$ cat config.mk
export PLATFORM = ihp-sg13g2
export DESIGN_NAME = spi_slave_rx
export DESIGN_NICKNAME = d
export VERILOG_FILES = /design/src/rtl/spi_slave_rx.sv
export SDC_FILE = /design/constraint.sdc
export NUM_CORES = 1
export LEC_CHECK = 0
export BUFFER_PORTS_ARGS = -buffer_cell sg13g2_buf_2
export CORE_MARGIN = 20
export CORE_UTILIZATION = 46
export CTS_CLUSTER_DIAMETER = 50
export DETAILED_ROUTE_END_ITERATION = 8
export GPL_TIMING_DRIVEN = 0
export PLACE_DENSITY = 0.74
export SLEW_MARGIN = 5
export SYNTH_ARGS = -nofsm -noshare
export SYNTH_HDL_FRONTEND = slang
export SYNTH_SLANG_ARGS = --single-unit
$ cat constraint.sdc
create_clock -name i_clk -period 1.05 [get_ports i_clk]
set_input_delay 0.105 -clock i_clk [delete_from_list [all_inputs] [get_ports i_clk]]
set_output_delay 0.105 -clock i_clk [all_outputs]
set_load 0.005 [all_outputs]
$ cat src/rtl/spi_slave_rx.sv
// SPI mode-0 slave receiver: oversamples SCK/MOSI/CS in the i_clk domain, deserialises
// MSB-first frames and queues them in a show-ahead FIFO read by the core.
`timescale 1ns/1ps
module spi_slave_rx #(
  parameter int DATA_W     = 32,
  parameter int FIFO_DEPTH = 4,
  parameter int ADDR_W     = 2
) (
  input  logic              i_clk,
  input  logic              i_rst_n,
  input  logic              i_spi_clk,
  input  logic              i_spi_mosi,
  input  logic              i_spi_cs,
  input  logic              i_rd,
  output logic [DATA_W-1:0] o_data,
  output logic              o_empty,
  output logic              o_full,
  output logic [ADDR_W:0]   o_count,
  output logic              o_ovf,
  input  logic              i_ovf_clr,
  output logic              o_frame_err,
  output logic              o_busy
);
  localparam int CNT_W = $clog2(DATA_W);

  typedef enum logic [1:0] {S_IDLE, S_SHIFT, S_PUSH} state_t;

  state_t              r_state, w_state_next;
  logic [2:0]          r_sck_sync, r_cs_sync;
  logic [1:0]          r_mosi_sync;
  logic [DATA_W-1:0]   r_shreg, w_shreg_next;
  logic [CNT_W-1:0]    r_bit_cnt, w_bit_cnt_next;
  logic                r_frame_err, w_frame_err_next;
  logic                w_push_req, w_push, w_pop, w_drop, w_full;
  logic                w_sck_rise, w_cs_rise, w_cs_s, w_mosi_s;
  logic [DATA_W-1:0]   r_mem [FIFO_DEPTH];
  logic [ADDR_W-1:0]   r_wr_ptr, r_rd_ptr;
  logic [ADDR_W:0]     r_count;
  logic                r_ovf;

  // CS synchroniser resets to deasserted so no spurious frame start follows reset.
  always_ff @(posedge i_clk or negedge i_rst_n) begin
    if (!i_rst_n) begin
      r_sck_sync  <= '0;
      r_cs_sync   <= '1;
      r_mosi_sync <= '0;
    end else begin
      r_sck_sync  <= {r_sck_sync[1:0], i_spi_clk};
      r_cs_sync   <= {r_cs_sync[1:0], i_spi_cs};
      r_mosi_sync <= {r_mosi_sync[0], i_spi_mosi};
    end
  end

  assign w_sck_rise = r_sck_sync[1] & ~r_sck_sync[2];
  assign w_cs_rise  = r_cs_sync[1] & ~r_cs_sync[2];
  assign w_cs_s     = r_cs_sync[1];
  assign w_mosi_s   = r_mosi_sync[1];

  always_ff @(posedge i_clk or negedge i_rst_n) begin
    if (!i_rst_n) begin
      r_state     <= S_IDLE;
      r_shreg     <= '0;
      r_bit_cnt   <= '0;
      r_frame_err <= 1'b0;
    end else begin
      r_state     <= w_state_next;
      r_shreg     <= w_shreg_next;
      r_bit_cnt   <= w_bit_cnt_next;
      r_frame_err <= w_frame_err_next;
    end
  end

  always_comb begin
    w_state_next     = r_state;
    w_shreg_next     = r_shreg;
    w_bit_cnt_next   = r_bit_cnt;
    w_frame_err_next = 1'b0;
    w_push_req       = 1'b0;
    case (r_state)
      S_IDLE: begin
        if (!w_cs_s) begin
          w_state_next   = S_SHIFT;
          w_bit_cnt_next = '0;
        end
      end
      S_SHIFT: begin
        if (w_cs_rise) begin
          w_state_next     = S_IDLE;
          w_bit_cnt_next   = '0;
          w_frame_err_next = (r_bit_cnt != '0);
        end else if (w_sck_rise) begin
          w_shreg_next = {r_shreg[DATA_W-2:0], w_mosi_s};
          if (r_bit_cnt == CNT_W'(DATA_W-1)) begin
            w_state_next   = S_PUSH;
            w_bit_cnt_next = '0;
          end else begin
            w_bit_cnt_next = r_bit_cnt + 1'b1;
          end
        end
      end
      S_PUSH: begin
        w_push_req     = 1'b1;
        w_bit_cnt_next = '0;
        w_state_next   = w_cs_s ? S_IDLE : S_SHIFT;
      end
      default: w_state_next = S_IDLE;
    endcase
  end

  // A push into a full FIFO is still accepted when a pop frees a slot in the same cycle.
  assign w_full = (r_count == (ADDR_W+1)'(FIFO_DEPTH));
  assign w_pop  = i_rd & (r_count != '0);
  assign w_push = w_push_req & (~w_full | w_pop);
  assign w_drop = w_push_req & ~w_push;

  always_ff @(posedge i_clk) begin
    if (w_push) r_mem[r_wr_ptr] <= r_shreg;
  end

  always_ff @(posedge i_clk or negedge i_rst_n) begin
    if (!i_rst_n) begin
      r_wr_ptr <= '0;
      r_rd_ptr <= '0;
      r_count  <= '0;
      r_ovf    <= 1'b0;
    end else begin
      if (w_push) r_wr_ptr <= r_wr_ptr + 1'b1;
      if (w_pop)  r_rd_ptr <= r_rd_ptr + 1'b1;
      if (w_push && !w_pop)      r_count <= r_count + 1'b1;
      else if (!w_push && w_pop) r_count <= r_count - 1'b1;
      if (w_drop)         r_ovf <= 1'b1;
      else if (i_ovf_clr) r_ovf <= 1'b0;
    end
  end

  assign o_empty     = (r_count == '0);
  assign o_full      = w_full;
  assign o_count     = r_count;
  assign o_data      = o_empty ? '0 : r_mem[r_rd_ptr];
  assign o_ovf       = r_ovf;
  assign o_frame_err = r_frame_err;
  assign o_busy      = (r_state == S_SHIFT) || (r_state == S_PUSH);
endmodule

==> impl_metrics.csv, run 1 <==
group,metric,value,unit
outcome,status,"finished, violations left",
outcome,failed_checks,"max-fanout violations, negative setup slack",
logic_synthesis,yosys_warnings,1,
worst_hold_path,hold_path.class,"in2reg",
route,metal2_length,16460,um
sta,period_share,1.264,
grt,grt_pass1_wl,40650,um
route,drc,0,
final_layout,synthToLayoutAreaGrowth,34.87,%
logic_synthesis,ys_top_cells_by_area,"dfrbpq_1, mux2_1, mux4_1",
setup_path,crit_path_start_kind,"register",
setup_path,rr_startpoint,"o_count[1]",
setup_path,slowest_delay,0.24,ns
setup_path,cp_max_fo,7,
power_and_ir_drop,ir_worst_vdd,0.008470,V
logic_synthesis,synth_top_cell_by_area,"dfrbpq_1",
logic_synthesis,mappedNetlistArea,15230,um^2
route,wirelength,27860,um
sta,drv_slew,0,
worst_hold_path,hold_start,"i_rd",
setup_path,cp-end-kind,"output port",
grt,antenna_found_initial,0,
cts,max-clock-path-buffers,3,
setup_path,reg2reg_to,"r_mem[3][13]",
setup_path,critPathBufInv,4,
sta,timing.final.ws_setup,-0.2767,ns
floorplanning,initial_core_util,0.4724,
power_and_ir_drop,p_seq_frac,0.567,
power_and_ir_drop,power.density,852.7,nW/um^2
floorplanning,taps,0,
floorplanning,die_w,221.9,um
setup_path,crit_required,0.94,ns
power_and_ir_drop,combPwrFrac,0.045,
cts,root_buffer,"buf_8",
setup_path,crit_path_top_delay_cell,"mux4_1",
floorplanning,ioPinCount,47,
cts,clk_pin_slew,0.03,ns
place,place_hpwl,18470,um
route,drtIter0Drc,259,
final_layout,fin_cells,858,
job,cap_viol_max_count,0,
sta,final_hold_viol_count,0,
grt,grt.overflow.total,0,
power_and_ir_drop,p_clk_frac,0.388,
logic_synthesis,synth_seq_cells,184,
worst_hold_path,min_to,"r_rd_ptr[0]",
sta,slew_headroom,0.8923,
setup_path,r2r.worst_path.cells,9,
final_layout,nNetsFinal,859,
sta,rsz0062_at_grt,"yes",
logic_synthesis,postSynthAreaPerCell,28.52,um^2
route,wl_per_cell,32.47,um
grt,grt_pass1_vias,5428,
grt,grt_start_max_net_pins,17,
route,drtPass1Iterations,4,
sta,setup_violations,162,
cts,htreeDepth,5,
power_and_ir_drop,p_int,14760,uW
setup_path,crit_chain,"buf_8 > buf_8 > buf_16 > mux4_1 > nor2b_2 > buf_2",
power_and_ir_drop,p_leak,0.9465,uW
place,gp_congestion,0.4808,
route,highest_layer,"Metal4",
power_and_ir_drop,p_sw,2752,uW
route,ant_nets,0,
setup_path,crit_top_cell,"buf_8",
place,placement.io_buffers,46,
sta,fmax,0.7538,GHz
cts,clock_sinks,184,
sta,drv_fanout,1,
grt,track_usage,0.07363,
cts,cts_tree,"done",
logic_synthesis,syn_inst,534,
logic_synthesis,synth_cell_types,33,
floorplanning,die_area,49260,um^2
logic_synthesis,ys_seq_area_frac,0.5919,
final_layout,drive_gt1_frac,0.2552,
floorplanning,die_h,221.9,um
sta,fin_worst_skew,0.007814,ns
setup_path,ff2ff_setup_slack,-0.21,ns
sta,fin_crit,1.327,ns
cts,numCtsBuffers,49,
setup_path,crit_arrival,1.22,ns
place,dp.cells,746,
final_layout,utilization,0.6372,
route,viasPerCell,5.943,
route,vias,5099,
floorplanning,num_rows,47,
floorplanning,core-area,32230,um^2
logic_synthesis,synth_top_area_frac,0.5919,
worst_hold_path,hold_path_depth,4,
setup_path,cpLargestDelayFamily,"buffers and inverters",
setup_path,path_class,"reg2out",
power_and_ir_drop,total_power,17510,uW
route,wl_metal3,11050,um
final_layout,antennaDiodeCount,0,
sta,worst_pin_slew,0.2701,ns
power_and_ir_drop,swShare,0.1571,
cts,clk_latency,0.38,ns
route,wl_metal4,346,um
-- sequential cells by signal, indices dropped and copies added, names as in the netlist, 2 cells and up --
register and flops:
r_bit_cnt 5, o_count 3, r_sck_sync 3, r_wr_ptr 2, r_mosi_sync 2, r_state 2, r_cs_sync 3, r_mem 128
r_rd_ptr 2, r_shreg 32
-- stage by stage --
step	instance area (um^2)	hold slack, ns	setup slack [ns]	setup TNS (ns)
2_1_floorplan	16150	0.1372	-0.002459	-0.07378
5_1_grt	20540	0.03908	-0.3433	-37.83
6_report	20540	0.04193	-0.2767	-28.62
3_3_place_gp	16570	0.1864	-0.2199	-14.26
3_5_place_dp	16850	0.1858	-0.6430	-84.54
4_1_cts	19800	0.01945	-0.2961	-26.79
-- cell usage in the layout (no fill, tap or decap), drive strengths merged --
cell | netlist | final
and2 | 3 | 3
nand2 | 5 | 5
nor2 | 7 | 7
nor2b | 39 | 39
mux2 | 161 | 161
or3 | 1 | 1
nor4 | 1 | 1
and4 | 3 | 3
a221oi | 1 | 1
a21o | 2 | 2
and3 | 1 | 1
dlygate4sd3 | 0 | 4
inv | 8 | 16
o21ai | 7 | 7
mux4 | 32 | 32
nand3 | 5 | 5
a22oi | 2 | 2
a21oi | 6 | 6
dfrbpq | 184 | 184
nand3b | 3 | 3
buf | 41 | 226
nand2b | 7 | 7
tiehi | 1 | 128
nor3 | 4 | 4
xnor2 | 5 | 5
nand4 | 5 | 5
-- cell type report --
| cell class | instances | area (um^2) |
|---|---|---|
| Buffer | 37 | 1121 |
| Clock buffer | 49 | 1504 |
| Clock inverter | 8 | 43.55 |
| Fill cell | 1366 | 11700 |
| Inverter | 8 | 43.55 |
| Multi-Input combinational cell | 300 | 5282 |
| Sequential cell | 184 | 9027 |
| Tie cell | 128 | 929.0 |
| Timing Repair Buffer | 144 | 2589 |
-- power by group through the flow --
stage          Sequential, uW  Combinational, uW  Clock (uW)
2_1_floorplan            9940                452           0
5_1_grt                  9940                844        7150
3_3_place_gp             9980                545           0
3_5_place_dp            10000                602           0
4_1_cts                  9910                703        6780
6_report                 9920                791        6800
-- metal layers --
metal	vias to the layer above	track usage
Metal1	2634	-
Metal2	2407	0.1915
Metal3	58	0.1109
Metal4	0	0.0009905
Metal5	-	0
-- synthesized netlist by cell type --
master and count:
mux2_1 159, nand2_1 5, a21oi_1 6, nand2b_2 1
nor2b_1 39, inv_1 8, tiehi 1, or3_1 1
nor3_1 3, nand3_1 5, dfrbpq_1 184, nor4_1 1
buf_16 14, nor2_1 6, buf_2 4, nand2b_1 6
nor2_2 1, xnor2_1 5, a22oi_1 2, mux4_1 32
buf_4 4, nand3b_1 3, o21ai_1 7, and4_1 3
a21o_1 2, buf_8 6, nand4_1 5, and3_1 1
and2_1 3, nor3_2 1, buf_1 13, a221oi_1 1
mux2_2 2
-- worst max path at each step --
stage / from / slack (ns) / endpoint / cells past startpoint
after floorplan: o_count[1] / -0.002 / r_mem[1][10] / 8
after global placement: r_rd_ptr[1] / -0.22 / o_data[16] / 5
after detailed placement: r_state[0] / -0.64 / r_shreg[5] / 7
after CTS: r_rd_ptr[0] / -0.30 / o_data[9] / 6
after global routing: r_rd_ptr[0] / -0.34 / o_data[18] / 6
final: r_rd_ptr[0] / -0.28 / o_data[18] / 6
-- cell families (layout without fill, tap and decap cells) --
group                     Yosys count  after routing  synth area share
and+or+nand+nor                    84             84           0.05266
muxes                             193            193            0.2721
other                               1            128         0.0004766
buffers and inverters              49            246           0.06625
xor gates and xnor gates            5              5          0.004766
DFF                               184            184            0.5919
AOI/OAI and AO/OA                  18             18           0.01179
-- worst min-delay path: stages --
cell and delay [ns]:
buf_2 0.06, buf_1 0.10, nand2b_1 0.06, xnor2_1 0.05
-- repair_timing --
item,in CTS,in global routing
endpoints found under the setup margin,200,191
pin swaps,6,7
hold endpoints to repair,4,0
cloned,0,0
setup buffers,20,35
resized for setup,150,58
hold buffers,4,0
Power figures use the tool's default switching activity.
==> inputs of run 2 (changes only) <==
--- a/config.mk
+++ b/config.mk
@@ -5,13 +5,13 @@
 export SDC_FILE = /design/constraint.sdc
 export NUM_CORES = 1
 export LEC_CHECK = 0
-export BUFFER_PORTS_ARGS = -buffer_cell sg13g2_buf_2
 export CORE_MARGIN = 20
 export CORE_UTILIZATION = 46
 export CTS_CLUSTER_DIAMETER = 50
 export DETAILED_ROUTE_END_ITERATION = 8
+export DONT_BUFFER_PORTS = 1
 export GPL_TIMING_DRIVEN = 0
-export PLACE_DENSITY = 0.74
+export PLACE_DENSITY = 0.72
 export SLEW_MARGIN = 5
 export SYNTH_ARGS = -nofsm -noshare
 export SYNTH_HDL_FRONTEND = slang
==> impl_metrics.csv, run 2 (same netlist as run 1, synthesis figures left out) <==
group,metric,value,unit
route,drc,0,
final_layout,top_regs,"r_mem (128), r_shreg (32), r_bit_cnt (5)",
sta,final_hold_viol_count,0,
worst_hold_path,hold_start,"i_spi_clk",
final_layout,fin_area,20260,um^2
setup_path,crit_top_cell,"buf_16",
route,ant_nets,0,
floorplanning,die_area,49260,um^2
setup_path,cp-end-kind,"register",
grt,grt.overflow.total,0,
cts,clk_pin_slew,0.03,ns
sta,fin_worst_skew,0.005384,ns
setup_path,crit_arrival,1.54,ns
setup_path,cp_max_fo,8,
sta,rsz0062_at_grt,"yes",
sta,period_share,1.224,
grt,grt_pass1_wl,39670,um
cts,cts_tree,"done",
setup_path,path_class,"reg2reg",
cts,clock_sinks,184,
final_layout,layout_common_cells,"dfrbpq_1, mux2_1, tiehi",
grt,grt_start_max_net_pins,57,
floorplanning,core-area,32230,um^2
route,drtIter0Drc,195,
sta,slew_headroom,0.9152,
final_layout,layout_commonest_cell,"dfrbpq_1",
final_layout,largest_reg_flops,128,
outcome,status,"finished, violations left",
sta,worst_pin_slew,0.2126,ns
setup_path,critPathBufInv,5,
floorplanning,ioPinCount,47,
place,gp_congestion,0.4826,
route,vias,4808,
route,viasPerCell,6.002,
setup_path,crit_path_start_kind,"register",
setup_path,rr_startpoint,"o_count[1]",
cts,htreeDepth,5,
floorplanning,taps,0,
setup_path,startpoint,"o_count[1]",
sta,drv_fanout,2,
setup_path,ff2ff_setup_slack,-0.24,ns
floorplanning,initial_core_util,0.4724,
setup_path,crit_path_top_delay_cell,"dfrbpq_2",
route,wl_per_cell,32.73,um
sta,fin_crit,1.286,ns
place,placement.io_buffers,0,
route,drtPass1Iterations,4,
power_and_ir_drop,power.density,858.1,nW/um^2
final_layout,drive_gt1_frac,0.2297,
floorplanning,die_w,221.9,um
power_and_ir_drop,total_power,17380,uW
setup_path,slowest_delay,0.21,ns
sta,drv_slew,0,
final_layout,nNetsFinal,801,
job,cap_viol_max_count,0,
cts,numCtsBuffers,49,
grt,antenna_found_initial,0,
grt,track_usage,0.07189,
outcome,failed_checks,"max-fanout violations, negative setup slack",
cts,max-clock-path-buffers,3,
floorplanning,num_rows,47,
power_and_ir_drop,p_leak,0.9628,uW
place,place_hpwl,17150,um
setup_path,crit_chain,"buf_16 > nor2_2 > nand3b_1 > buf_4 > nand4_1 > buf_8 > buf_16 > buf_16 > mux2_1",
cts,clk_latency,0.37,ns
worst_hold_path,hold_path.class,"in2reg",
floorplanning,die_h,221.9,um
final_layout,largest-register,"r_mem",
cts,root_buffer,"buf_8",
setup_path,cpLargestDelayFamily,"buffers and inverters",
sta,fmax,0.7779,GHz
final_layout,antennaDiodeCount,0,
place,dpl-instance-area,16360,um^2
sta,timing.final.ws_setup,-0.2356,ns
final_layout,synthToLayoutAreaGrowth,33.03,%
setup_path,crit_required,1.30,ns
sta,setup_violations,161,
power_and_ir_drop,ir_worst_vdd,0.007793,V
grt,grt_pass1_vias,5384,
route,wirelength,26220,um
-- run 2: cell count changes in the layout (fill, tap and decap cells not counted), moves of 2 or more --
cell	before	now
buf_1	40	29
dlygate4sd3_1	4	6
buf_2	55	10
dfrbpq_2	7	4
nor2b_2	17	33
buf_8	67	55
nor2b_1	22	6
dfrbpq_1	177	180
buf_16	60	69
-- run 2: what timing repair did --
item,CTS,global route
hold buffers,5,2
setup endpoints to repair,199,194
resized for setup,183,31
setup buffers,32,20
hold endpoints to repair,62,56
pin swaps,6,4
-- run 2: final timing paths --
check                                 to  depth (start not counted)
min                        r_sck_sync[0]                          1
max                         r_mem[3][29]                          9
min in group asynchronous  r_sck_sync[0]                          2
min reg2reg                r_sck_sync[1]                          0
max reg2reg                 r_mem[3][29]                          9
max in group asynchronous     r_shreg[2]                          2
-- run 2: cell type report --
type                            instances  area, um^2
Buffer                                 40        1212
Clock buffer                           50        1511
Clock inverter                          8       43.55
Fill cell                            1363       11980
Inverter                                8       43.55
Multi-Input combinational cell        300        5336
Sequential cell                       184        9021
Tie cell                              128       929.0
Timing Repair Buffer                   83        2161
-- run 2: power by group --
group / internal, uW / switching [uW]
combinational: 411 / 295
sequential: 9760 / 155
clock: 4550 / 2210
total: 14700 / 2660
-- run 2: metrics by stage --
step	hold WS, ns	std cells	worst slack (ns)	setup TNS, ns	utilization
floorplan	0.1372	661	-0.002459	-0.07378	-
global placement	0.1374	661	-0.1487	-17.71	0.5011
detailed placement	0.1374	690	-0.6585	-88.16	0.5076
CTS	-0.1566	784	-0.2684	-35.21	0.6174
global route	0.1107	801	-0.3341	-41.02	0.6284
finish	0.1278	801	-0.2356	-29.12	0.6284
-- run 2: worst reg2reg max path, delay by kind of cell (launching register included) --
| family | cells | stage delay [ns] |
|---|---|---|
| mux | 1 | 0.14 |
| buf+inv | 5 | 0.52 |
| flops | 1 | 0.21 |
| simple gates | 3 | 0.30 |
-- run 2: routing by layer --
metal	GRT usage	up-vias	wire, um
Metal1	-	2510	-
Metal4	0.00009004	0	250
Metal5	0	-	0
Metal3	0.1110	35	11060
Metal2	0.1844	2263	14910
==> inputs of run 3 (changes only) <==
--- a/config.mk
+++ b/config.mk
@@ -6,12 +6,12 @@
 export NUM_CORES = 1
 export LEC_CHECK = 0
 export CORE_MARGIN = 20
-export CORE_UTILIZATION = 46
+export CORE_UTILIZATION = 56
 export CTS_CLUSTER_DIAMETER = 50
 export DETAILED_ROUTE_END_ITERATION = 8
 export DONT_BUFFER_PORTS = 1
 export GPL_TIMING_DRIVEN = 0
-export PLACE_DENSITY = 0.72
+export PLACE_DENSITY = 0.84
 export SLEW_MARGIN = 5
 export SYNTH_ARGS = -nofsm -noshare
 export SYNTH_HDL_FRONTEND = slang
==> impl_metrics.csv, run 3 (same netlist as run 1, synthesis figures left out) <==
group,metric,value,unit
floorplanning,num_rows,42,
route,drc,0,
final_layout,largest_reg_flops,128,
outcome,failed_checks,"max-fanout violations, negative setup slack",
route,highest_layer,"Metal4",
route,ant_nets,0,
setup_path,crit_path_start_kind,"register",
place,gp_congestion,0.4988,
cts,clk_pin_slew,0.03,ns
worst_hold_path,hold_path_depth,1,
grt,track_usage,0.08889,
route,wl_metal4,914,um
route,viasPerCell,6.710,
setup_path,crit_arrival,1.57,ns
final_layout,drive_gt1_frac,0.2353,
power_and_ir_drop,power.density,869.9,nW/um^2
sta,final_hold_viol_count,0,
setup_path,r2r.worst_path.cells,9,
route,vias,5361,
route,drtPass1Iterations,4,
final_layout,nNetsFinal,799,
sta,drv_slew,0,
floorplanning,die_area,41990,um^2
floorplanning,die_h,204.9,um
cts,max-clock-path-buffers,3,
final_layout,antennaDiodeCount,0,
floorplanning,die_w,204.9,um
final_layout,synthToLayoutAreaGrowth,33.13,%
sta,fmax,0.7561,GHz
cts,cts_tree,"done",
sta,drv_fanout,2,
grt,grt_pass1_vias,5456,
setup_path,cp-end-kind,"register",
sta,setup_violations,164,
grt,grt.overflow.total,0,
sta,fin_worst_skew,0.01852,ns
route,drtIter0Drc,352,
grt,grt_start_max_net_pins,57,
floorplanning,core-area,26140,um^2
power_and_ir_drop,p_leak,0.6059,uW
setup_path,crit_required,1.30,ns
grt,antenna_found_initial,0,
final_layout,layout_commonest_cell,"dfrbpq_1",
floorplanning,taps,0,
cts,clock_sinks,184,
final_layout,utilization,0.7756,
final_layout,fin_area,20270,um^2
sta,slew_headroom,0.9054,
place,placement.io_buffers,0,
route,metal2_length,18140,um
outcome,status,"finished, violations left",
final_layout,top_regs,"r_mem (128), r_shreg (32), r_bit_cnt (5)",
worst_hold_path,hold_path.class,"in2reg",
place,dpl-instance-area,16360,um^2
sta,worst_pin_slew,0.2371,ns
route,wl_metal3,12100,um
floorplanning,initial_core_util,0.5826,
job,cap_viol_max_count,0,
cts,root_buffer,"buf_8",
cts,htreeDepth,5,
final_layout,fillCellCount,779,
cts,numCtsBuffers,49,
floorplanning,ioPinCount,47,
sta,fin_crit,1.323,ns
route,wl_per_cell,38.99,um
sta,rsz0062_at_grt,"yes",
place,place_hpwl,16890,um
cts,clk_latency,0.39,ns
final_layout,largest-register,"r_mem",
power_and_ir_drop,ir_worst_vdd,0.004606,V
setup_path,cp_max_fo,8,
route,wirelength,31160,um
sta,timing.final.ws_setup,-0.2726,ns
final_layout,layout_common_cells,"dfrbpq_1, mux2_1, tiehi",
grt,grt_pass1_wl,41980,um
setup_path,path_class,"reg2reg",
sta,period_share,1.260,
==> run 3: what timing repair did <==
item                                    CTS  global route
pin swaps                                 3             6
hold endpoints to repair                 62            56
endpoints found under the setup margin  199           195
resized for setup                       152            68
setup buffers                            14            36
hold buffers                              5             2
==> run 3: worst max-delay path, cell delays in order (launching register included) <==
cell,delay [ns]
dfrbpq_2,0.21
buf_16,0.08
nor2_2,0.03
nand3b_1,0.05
buf_4,0.10
nand4_1,0.23
buf_8,0.17
buf_16,0.09
buf_16,0.08
mux2_1,0.15
==> run 3: cell type report <==
class / instances / area, um^2 / area share
plain buffers: 36 / 1150 / 0.05674
inverters: 8 / 43.55 / 0.002148
flip-flops and latches: 184 / 9027 / 0.4452
clock inverters: 8 / 43.55 / 0.002148
multi-input cells: 300 / 5347 / 0.2637
clock buffers: 50 / 1511 / 0.07455
tie cells: 128 / 929.0 / 0.04582
repair buffers: 85 / 2223 / 0.1096
==> run 3: worst paths after layout <==
check                              start       endpoint  slack [ns]
max in group asynchronous        i_rst_n     r_shreg[9]        0.58
max                           o_count[1]    r_mem[3][9]       -0.27
min in group asynchronous        i_rst_n          o_ovf        0.42
max reg2reg                   o_count[1]    r_mem[3][9]       -0.27
min                            i_spi_clk  r_sck_sync[0]        0.12
min reg2reg                r_sck_sync[0]  r_sck_sync[1]        0.20
==> run 3: routing by layer <==
metal	up-vias	global-route usage
Metal1	2519	-
Metal3	156	0.1306
Metal4	0	0.001159
Metal2	2686	0.2359
Metal5	-	0
==> run 3: per-stage QoR <==
stage	TNS (ns)	worst slack (ns)	power, uW	cells	hold slack (ns)
3_3_place_gp	-14.58	-0.1140	10470	661	0.1375
6_report	-28.64	-0.2726	17640	799	0.1195
4_1_cts	-39.09	-0.3095	17320	765	-0.1616
2_1_floorplan	-0.07378	-0.002459	10390	661	0.1372
5_1_grt	-37.81	-0.3434	17980	799	0.09044
3_5_place_dp	-85.59	-0.6387	10540	690	0.1374
==> run 3: report_power, final <==
| group | switching [uW] | internal, uW | total, uW |
|---|---|---|---|
| registers | 170 | 9760 | 9930 |
| clock network | 2370 | 4560 | 6930 |
| logic | 336 | 444 | 780 |
